[src/rtl/ofdm_fft_input_sequencer.sv]
// ofdm_fft_input_sequencer: strips the cyclic prefix and ping-pongs symbols
// through two N-deep banks, emitting framed bursts to the FFT core.
module ofdm_fft_input_sequencer #(
    parameter int SAMPLE_WIDTH = 12,
    parameter int FFT_LEN_LOG2 = 6
) (
    input  logic                    clk,
    input  logic                    reset,
    input  logic [FFT_LEN_LOG2-1:0] cfg_cp_len,
    input  logic                    cfg_inverse,
    input  logic                    s_valid,
    output logic                    s_ready,
    input  logic [SAMPLE_WIDTH-1:0] s_real,
    input  logic [SAMPLE_WIDTH-1:0] s_imag,
    input  logic                    s_last,
    output logic                    m_start,
    output logic                    m_valid,
    input  logic                    m_ready,
    output logic [SAMPLE_WIDTH-1:0] m_real,
    output logic [SAMPLE_WIDTH-1:0] m_imag,
    output logic [FFT_LEN_LOG2-1:0] m_index,
    output logic                    m_last,
    output logic                    m_inverse,
    output logic                    m_final,
    output logic                    err_overrun
);
    localparam int N  = 2 ** FFT_LEN_LOG2;
    localparam int DW = 2 * SAMPLE_WIDTH;
    localparam int CW = FFT_LEN_LOG2 + 1;

    typedef logic [FFT_LEN_LOG2-1:0] idx_t;
    localparam idx_t LAST_IDX = idx_t'(N - 1);
    localparam logic [CW-1:0] STALL_MAX = CW'(N);

    typedef enum logic [1:0] {STRIP, FILL, PAD} in_state_t;
    typedef enum logic [1:0] {IDLE, START, STREAM} out_state_t;

    logic [DW-1:0] mem [2*N];

    in_state_t     in_state, in_nxt;
    out_state_t    out_state, out_nxt;
    logic          wr_bank, wr_bank_nxt;
    logic          rd_bank, rd_bank_nxt;
    idx_t          wr_addr, wr_addr_nxt;
    idx_t          rd_idx, rd_idx_nxt;
    idx_t          cp_cnt, cp_cnt_nxt;
    idx_t          cp_lat, cp_lat_nxt, cp_use;
    logic          inv_lat, inv_lat_nxt;
    logic          sym_first, first_nxt;
    logic [1:0]    full, full_nxt;
    logic [1:0]    bank_fin, bank_inv;
    logic          accept, wr_en, wr_zero;
    logic          set_full, set_final;
    logic          rd_load, clr_full;
    logic [DW-1:0] rd_data;
    logic [CW-1:0] stall_cnt;

    always_comb begin
        in_nxt      = in_state;
        wr_bank_nxt = wr_bank;
        wr_addr_nxt = wr_addr;
        cp_cnt_nxt  = cp_cnt;
        cp_lat_nxt  = cp_lat;
        inv_lat_nxt = inv_lat;
        first_nxt   = sym_first;
        wr_en       = 1'b0;
        wr_zero     = 1'b0;
        set_full    = 1'b0;
        set_final   = 1'b0;
        accept      = s_valid && s_ready;
        cp_use      = sym_first ? cfg_cp_len : cp_lat;
        unique case (in_state)
            STRIP: if (accept) begin
                first_nxt = 1'b0;
                if (sym_first) begin
                    cp_lat_nxt  = cfg_cp_len;
                    inv_lat_nxt = cfg_inverse;
                end
                // CP exhausted: this sample is already payload addr 0
                if (cp_cnt == cp_use) begin
                    wr_en       = 1'b1;
                    cp_cnt_nxt  = '0;
                    wr_addr_nxt = idx_t'(1);
                    in_nxt      = s_last ? PAD : FILL;
                end else if (s_last) begin
                    cp_cnt_nxt = '0;
                    first_nxt  = 1'b1;
                end else begin
                    cp_cnt_nxt = cp_cnt + 1'b1;
                end
            end
            FILL: if (accept) begin
                wr_en       = 1'b1;
                wr_addr_nxt = wr_addr + 1'b1;
                if (wr_addr == LAST_IDX) begin
                    set_full    = 1'b1;
                    set_final   = s_last;
                    wr_bank_nxt = !wr_bank;
                    first_nxt   = 1'b1;
                    in_nxt      = STRIP;
                end else if (s_last) begin
                    in_nxt = PAD;
                end
            end
            PAD: begin
                wr_en       = 1'b1;
                wr_zero     = 1'b1;
                wr_addr_nxt = wr_addr + 1'b1;
                if (wr_addr == LAST_IDX) begin
                    set_full    = 1'b1;
                    set_final   = 1'b1;
                    wr_bank_nxt = !wr_bank;
                    first_nxt   = 1'b1;
                    in_nxt      = STRIP;
                end
            end
            default: in_nxt = STRIP;
        endcase
    end

    always_comb begin
        out_nxt     = out_state;
        rd_bank_nxt = rd_bank;
        rd_idx_nxt  = rd_idx;
        rd_load     = 1'b0;
        clr_full    = 1'b0;
        unique case (out_state)
            IDLE: if (full[rd_bank]) out_nxt = START;
            START: begin
                rd_load    = 1'b1;
                rd_idx_nxt = '0;
                out_nxt    = STREAM;
            end
            STREAM: if (m_ready) begin
                if (rd_idx == LAST_IDX) begin
                    clr_full    = 1'b1;
                    rd_bank_nxt = !rd_bank;
                    rd_idx_nxt  = '0;
                    out_nxt     = IDLE;
                end else begin
                    rd_load    = 1'b1;
                    rd_idx_nxt = rd_idx + 1'b1;
                end
            end
            default: out_nxt = IDLE;
        endcase
    end

    always_comb begin
        full_nxt = full;
        if (set_full) full_nxt[wr_bank] = 1'b1;
        if (clr_full) full_nxt[rd_bank] = 1'b0;
    end

    always_ff @(posedge clk) begin
        if (wr_en) mem[{wr_bank, wr_addr}] <= wr_zero ? '0 : {s_real, s_imag};
    end

    always_ff @(posedge clk or negedge reset) begin
        if (!reset) begin
            in_state  <= STRIP;
            wr_bank   <= 1'b0;
            wr_addr   <= '0;
            cp_cnt    <= '0;
            cp_lat    <= '0;
            inv_lat   <= 1'b0;
            sym_first <= 1'b1;
            full      <= '0;
            bank_fin  <= '0;
            bank_inv  <= '0;
            s_ready   <= 1'b1;
        end else begin
            in_state  <= in_nxt;
            wr_bank   <= wr_bank_nxt;
            wr_addr   <= wr_addr_nxt;
            cp_cnt    <= cp_cnt_nxt;
            cp_lat    <= cp_lat_nxt;
            inv_lat   <= inv_lat_nxt;
            sym_first <= first_nxt;
            full      <= full_nxt;
            if (set_full) begin
                bank_fin[wr_bank] <= set_final;
                bank_inv[wr_bank] <= inv_lat;
            end
            // ready reflects the state the writer is about to be in
            s_ready <= !full_nxt[wr_bank_nxt] && (in_nxt != PAD);
        end
    end

    always_ff @(posedge clk or negedge reset) begin
        if (!reset) begin
            out_state <= IDLE;
            rd_bank   <= 1'b0;
            rd_idx    <= '0;
            rd_data   <= '0;
        end else begin
            out_state <= out_nxt;
            rd_bank   <= rd_bank_nxt;
            rd_idx    <= rd_idx_nxt;
            if (rd_load) rd_data <= mem[{rd_bank, rd_idx_nxt}];
        end
    end

    always_ff @(posedge clk or negedge reset) begin
        if (!reset) begin
            stall_cnt   <= '0;
            err_overrun <= 1'b0;
        end else if (s_valid && !s_ready) begin
            if (stall_cnt == STALL_MAX) err_overrun <= 1'b1;
            else stall_cnt <= stall_cnt + 1'b1;
        end else begin
            stall_cnt <= '0;
        end
    end

    assign m_start   = (out_state == START);
    assign m_valid   = (out_state == STREAM);
    assign m_real    = rd_data[DW-1:SAMPLE_WIDTH];
    assign m_imag    = rd_data[SAMPLE_WIDTH-1:0];
    assign m_index   = rd_idx;
    assign m_last    = m_valid && (rd_idx == LAST_IDX);
    assign m_inverse = (out_state != IDLE) && bank_inv[rd_bank];
    assign m_final   = (out_state != IDLE) && bank_fin[rd_bank];
endmodule
[config.mk]
export PLATFORM = asap7
export DESIGN_NAME = ofdm_fft_input_sequencer
export DESIGN_NICKNAME = d
export VERILOG_FILES = /design/src/rtl/ofdm_fft_input_sequencer.sv
export SDC_FILE = /design/constraint.sdc
export NUM_CORES = 2
export LEC_CHECK = 0
export BUFFER_PORTS_ARGS = -buffer_cell BUFx4_ASAP7_75t_R
export CORE_ASPECT_RATIO = 0.8
export CORE_MARGIN = 1
export CORE_UTILIZATION = 55
export CORNER = TC
export CTS_CLUSTER_SIZE = 28
export DETAILED_ROUTE_END_ITERATION = 16
export PLACE_DENSITY_LB_ADDON = 0.3
export REMOVE_ABC_BUFFERS = 1
export SLEW_MARGIN = 0
export SYNTH_ARGS = -nofsm -noshare
export SYNTH_HDL_FRONTEND = slang
export SYNTH_SLANG_ARGS = --single-unit
[constraint.sdc]
# times in ps, capacitances in fF
create_clock -name clk -period 1020 [get_ports clk]
set_input_delay 102 -clock clk [delete_from_list [all_inputs] [get_ports clk]]
set_output_delay 102 -clock clk [all_outputs]
set_load 0.5 [all_outputs]
Word-level counts from Yosys, hierarchy flattened
Memories as Yosys holds them, arrays and structs flattened. A register that Yosys moved wholly into a read port is not among the register bits.
Cells that the tools add are included.
- output and inout port bits: 37
- memories: 1
- bits in writable memories: 3072
- register bits after elaboration: 47
- equal/unequal tests: 16
- bitwise operators: 3
- muxes and demuxes: 69
- add/subtract/negate cells: 4
- reduce and logical (&&, ||, !) cells: 24
- order comparisons: 5
- memories (memory ; depth ; bits a word ; read ports ; clocked after Yosys merged registers in ; wr ports ; line ; source):
    mem ; 128 ; 24 ; 1 ; 1 ; 1 ; 38 ; logic [DW-1:0] mem [2*N];
- operators with widths (cell ; count):
    $mux 6 ; 8
    $mux 1 ; 32
    $mux 2 ; 12
    $mux 24 ; 1
    $add 6x1->6 const B ; 3
    $pmux 6 s3 ; 1
    $mux 7 ; 2
    $eq 6x6->1 const B ; 2
    $ne 2x2->1 const B ; 6
    $pmux 2 s3 ; 2
    $pmux 6 s2 ; 1
    $reduce_and 3->1 ; 4
    $logic_and 1x1->1 ; 8
    $pmux 1 s2 ; 4
    $add 7x1->7 const B ; 1
    $eq 7x7->1 const B ; 1
    $eq 6x6->1 ; 1
    $lt 1x2->1 const B ; 3
    $pmux 1 s3 ; 2
    $logic_not 1->1 ; 5
    $bwmux 2 ; 2
    $eq 2x1->1 const B ; 2
    $eq 2x2->1 const B ; 2
    $logic_not 2->1 ; 2
    other kinds (10) ; 14

Logic depth before layout (Yosys ltp)
- depth after elaboration: 12
- depth in mapped cells: 15

Worst setup path after synthesis
OpenSTA, ideal clock, no wires.
- path type: input to register
- start point: in m_ready
- end point: reg rd_data[0], read port of mem
- library setup time: 20.5 ps
- stages: 12
- required time: 999.5 ps
- arrival time: 433.7 ps
- path slack: 565.8 ps
- path through: INVx3 -> OR4x1 -> AO21x1 -> BUFx3 -> BUFx2 -> BUFx2 -> BUFx2 -> AO221x1 -> AO32x1 -> OR3x1 -> AOI221x1 -> AO221x2
- word-level cells in the longest chain between the ends: 2
- elaborated cells between the ends (all ways): 4
- RTL lines (item ; line ; source):
    start, declared ; 18 ; input logic m_ready,
    $mux 6 / $mux 1 (equally long branches) ; 134 ; STREAM: if (m_ready) begin
    $pmux 6 s2 / $pmux 1 s2 (equally long branches) ; 127 ; unique case (out_state)
    end, declared ; 55 ; logic [DW-1:0] rd_data;
Several ways; a longest one is shown, not always the timed one.
A chain may end at the register's enable or synchronous reset.

Worst setup path in the final report
- start point: reg out_state[1]
- end point: reg rd_data[19], read port of mem
- word-level cells in the longest chain between the ends: 2
- elaborated cells between the ends (all ways): 4
- RTL lines (item ; line ; source):
    start, declared ; 41 ; out_state_t out_state, out_nxt;
    start signal, assigned ; 197 ; out_state <= out_nxt;
    $eq 2x2->1 / $eq 2x1->1 (equally long branches) ; 127 ;
    $pmux 6 s2 / $pmux 1 s2 (equally long branches) ; 127 ;
Several ways; a longest one is shown, not always the timed one.

==> qor.csv <==
stage,metric,value,unit
global_routing,via count of the first global-routing pass,125000,
sta,clock skew after layout,18.2,ps
sta,Fin. Hold Viols,0,
place,Placer Congestion,0.600,
critical_path,critical-path cell list,NOR2x1 -> OAI21x1 -> BUFx6f -> BUFx24 -> BUFx10 -> AND2x2 -> AO221x1 -> AND4x1 -> OA211x2 -> AOI221x1 -> AO221x1,
logic_synthesis,Simple-Gate Fraction of Synth Area,24.2,%
floorplanning,Row Count,204,
power_and_ir_drop,sequential share of power,34.2,%
logic_synthesis,#FFs+latches synth,3143,
logic_synthesis,Yosys cell types,43,
global_routing,largest net degree at the start of global routing,205,
floorplanning,Placeable Area,0.00381,mm^2
place,placed cell count,15100,
global_routing,GR Overflow Total,0,
critical_path,crit-path max FO,151,
floorplanning,DIE HEIGHT,57.4,um
logic_synthesis,"Seq/Total Area, Yosys",43.7,%
power_and_ir_drop,Max VDD drop,3.96,mV
cells_and_area,diode count,0,
critical_path,reg2reg setup slack,147,ps
sta,RSZ-0062 raised after global routing,false,
sta,Slew Limit Fails,598,
logic_synthesis,Synth Flop Type,DFFHQNx1,
run_status,status,finished with violations,
power_and_ir_drop,Psw,0.00391,W
sta,Max Fclk,1150,MHz
clock_tree,CTS max path bufs,4,
power_and_ir_drop,Pint,0.00680,W
sta,Tightest Pin Transition,639,ps
cells_and_area,FILL cells,18600,
drt,DR pass1 iterations,6,
critical_path,RR Startpoint,out_state[1]$_DFFE_PN0P_,
floorplanning,total die area,0.00409,mm^2
cells_and_area,share of cells above drive strength 1,15.7,%
clock_tree,worst skew pair latency,133,ps
critical_path,end of the worst register-to-register path,rd_data[19]$_DFFE_PN0P_,
logic_synthesis,most common cell in the netlist,AO21x1,
logic_synthesis,"Cell Area, Synth",0.00211,mm^2
logic_synthesis,top cell type's share of synthesized area,42.4,%
clock_tree,H-tree lvl count,4,
clock_tree,Worst-path clk slew,17,ps
logic_synthesis,asr flop ratio synth,2.26,%
drt,drt initial violations,4823,
clock_tree,Sink Count,3143,
drt,DR vias/cell,9.62,
critical_path,Worst setup SP type,register,
power_and_ir_drop,Comb pwr share,36.4,%
logic_synthesis,synth cell count leaders,"3,454 x AO21x1, 3,072 x DFFHQNx1, 3,013 x NOR2x1",
logic_synthesis,Yosys top cell by area,DFFHQNx1,
logic_synthesis,largest cells by area after synthesis,"DFFHQNx1 42%, AO21x1 14%, NOR2x1 12%",
logic_synthesis,Yosys warnings,1,
cells_and_area,post-layout net count,14700,
logic_synthesis,xor/xnor share of the synthesized area,0.0456,%
logic_synthesis,average cell area after synthesis,0.132,um^2
place,port buffer count,72,
floorplanning,Ports,73,
drt,Vias,148000,
critical_path,Critical Path Max Stage Delay,114,ps
logic_synthesis,Compound-Gate Fraction of Synth Area,25.3,%
cells_and_area,Reg area,923,um^2
logic_synthesis,post-synthesis adder-cell area fraction,0,%
power_and_ir_drop,sw frac,36.5,%
power_and_ir_drop,Static Leakage,2040,nW
place,DP HPWL,31400,um
cells_and_area,final instance count without filler cells,15400,
critical_path,critical path class,register to register,
critical_path,"Data arrival, critical path",975,ps
power_and_ir_drop,pwr/cell area,5050,mW/mm^2
job,# Max-Cap Violations,0,
global_routing,Total GRT Usage,15.4,%
cells_and_area,multi-input logic area,0.00105,mm^2
clock_tree,Root Buffer,BUFx16f,
critical_path,worst r2r path cells,11,
sta,Final period util,85.6,%
sta,Hold Slack,22.4,ps
floorplanning,starting density of the core,55.4,%
sta,Final Critical Period,873,ps
logic_synthesis,Post-Synthesis Cells,16000,
critical_path,most frequent CP cell,AO221x1,
drt,ANT nets after route,0,
hold_path,Worst Hold Class,input pin to asynchronous set/reset pin,
sta,Rel. slew slack,-99.6,%
clock_tree,CTS tree,built,
critical_path,CP max-delay cell,DFFASRHQNx1,
logic_synthesis,combinational family with the most area after synthesis,compound AO/OA/AOI/OAI gates,
cells_and_area,Layout area overhead,0.451,%
drt,Total Wirelength,55200,um
drt,WL per Instance,3.58,um
drt,# DRC,0,
floorplanning,die width,71.3,um
critical_path,Critical Path Sink,rd_data[19]$_DFFE_PN0P_,
critical_path,CP startpoint,out_state[1]$_DFFE_PN0P_,
critical_path,crit end category,register,
power_and_ir_drop,Clock Power Share,29.4,%
global_routing,first-pass GRT wire length,78700,um
clock_tree,CTS buffer count,163,
critical_path,required time worst endpoint,1122,ps
run_status,failing checks,max-slew violations,
sta,Final setup viols,0,
-- registers in the layout, indices dropped and copies added, names as in the netlist --
name / cells
in_state: 2
bank_inv: 2
rd_bank: 1
bank_fin: 2
mem: 3072
s_ready: 1
m_index: 6
inv_lat: 1
sym_first: 1
out_state: 2
err_overrun: 1
full: 2
wr_addr: 6
stall_cnt: 7
rd_data: 24
cp_cnt: 6
wr_bank: 1
cp_lat: 6
-- power by group through the flow --
stage | Clock [W] | Sequential (W) | Combinational (W)
after floorplan | 0 | 0.00379 | 0.00268
after global placement | 0 | 0.00379 | 0.00377
after detailed placement | 0 | 0.00379 | 0.00379
after CTS | 0.00314 | 0.00367 | 0.00379
after global routing | 0.00324 | 0.00366 | 0.00399
final | 0.00315 | 0.00367 | 0.00390
-- critical path: cells and delay by family, from the launching register on --
family,cells,cell delay (ps)
compound gates,5,161
flops,1,114
simple gates,3,161
buf+inv,3,150
-- layout by cell type, fill, tap and decap left out, types with 4 or more instances in the layout --
| cell | count |
|---|---|
| AND2x2 | 791 |
| AND3x1 | 938 |
| AND4x1 | 360 |
| AO21x1 | 3452 |
| AO221x1 | 309 |
| AO32x1 | 240 |
| AO33x2 | 48 |
| AOI211x1 | 148 |
| AOI21x1 | 53 |
| AOI221x1 | 73 |
| BUFx10 | 40 |
| BUFx16f | 17 |
| BUFx2 | 57 |
| BUFx24 | 163 |
| BUFx3 | 169 |
| BUFx4 | 72 |
| BUFx4f | 23 |
| BUFx6f | 65 |
| DFFASRHQNx1 | 71 |
| DFFHQNx1 | 3072 |
| INVx1 | 66 |
| INVx2 | 4 |
| INVx3 | 21 |
| INVx5 | 5 |
| NAND2x1 | 100 |
| NAND3x1 | 48 |
| NOR2x1 | 3013 |
| OA211x2 | 306 |
| OA21x2 | 285 |
| OA22x2 | 48 |
| OA33x2 | 168 |
| OAI21x1 | 60 |
| OR2x2 | 6 |
| OR3x1 | 210 |
| OR4x1 | 107 |
| OR5x1 | 99 |
| TIEHIx1 | 71 |
-- per-stage QoR --
stage	area [um^2]	util, %	setup WS, ps	total power (W)	setup TNS, ps
6_report	2120	55.6	147	0.0107	0
3_5_place_dp	2030	53.2	273	0.00758	0
5_1_grt	2120	55.6	215	0.0109	0
2_1_floorplan	1970	-	-3698	0.00647	-93399
3_3_place_gp	2030	53.2	271	0.00756	0
4_1_cts	2120	55.6	268	0.0106	0
-- logic make-up after synthesis --
kind of cell              Yosys count
xor gates and xnor gates            6
and+or+nand+nor                  5680
other                               1
AOI/OAI and AO/OA                5198
DFF                              3143
buffers and inverters            1957
-- worst min-delay path by stage --
| stage | startpoint | end |
|---|---|---|
| after floorplan | bank_fin[1]$_DFFE_PN0P_ | bank_fin[1]$_DFFE_PN0P_ |
| after global placement | bank_fin[1]$_DFFE_PN0P_ | bank_fin[1]$_DFFE_PN0P_ |
| after detailed placement | bank_fin[0]$_DFFE_PN0P_ | bank_fin[0]$_DFFE_PN0P_ |
| after CTS | reset | full[1]$_DFF_PN0_ |
| after global routing | s_real[3] | mem[111][15]$_DFFE_PP_ |
| final | reset | full[1]$_DFF_PN0_ |
-- layout make-up --
cell class	count	area share [%]
Clock buffer	260	3.96
Clock inverter	31	0.195
Inverter	76	0.179
Multi-Input combinational cell	10900	49.3
Sequential cell	3143	43.5
Tap cell	614	0.844
Tie cell	71	0.146
Timing Repair Buffer	348	1.87
-- metal layers --
| metal | vias to the layer above | track usage [%] | wire length, um |
|---|---|---|---|
| M2 | 82000 | 37.9 | 19800 |
| M6 | 2 | 0.0672 | 48 |
| M7 | - | 0 | 3 |
| M3 | 12300 | 28.7 | 24300 |
| M5 | 20 | 2.25 | 1220 |
| M4 | 717 | 6.91 | 9870 |
| M1 | 53500 | - | - |
-- repair_timing --
| action | in CTS | in global routing |
|---|---|---|
| setup endpoints to repair | 0 | 0 |
| gates resized for setup | 0 | 0 |
| hold buffers | 18 | 0 |
| setup buffers | 0 | 0 |
| endpoints found under the hold margin | 43 | 0 |
No activity file was read; power rests on OpenSTA's default activity.
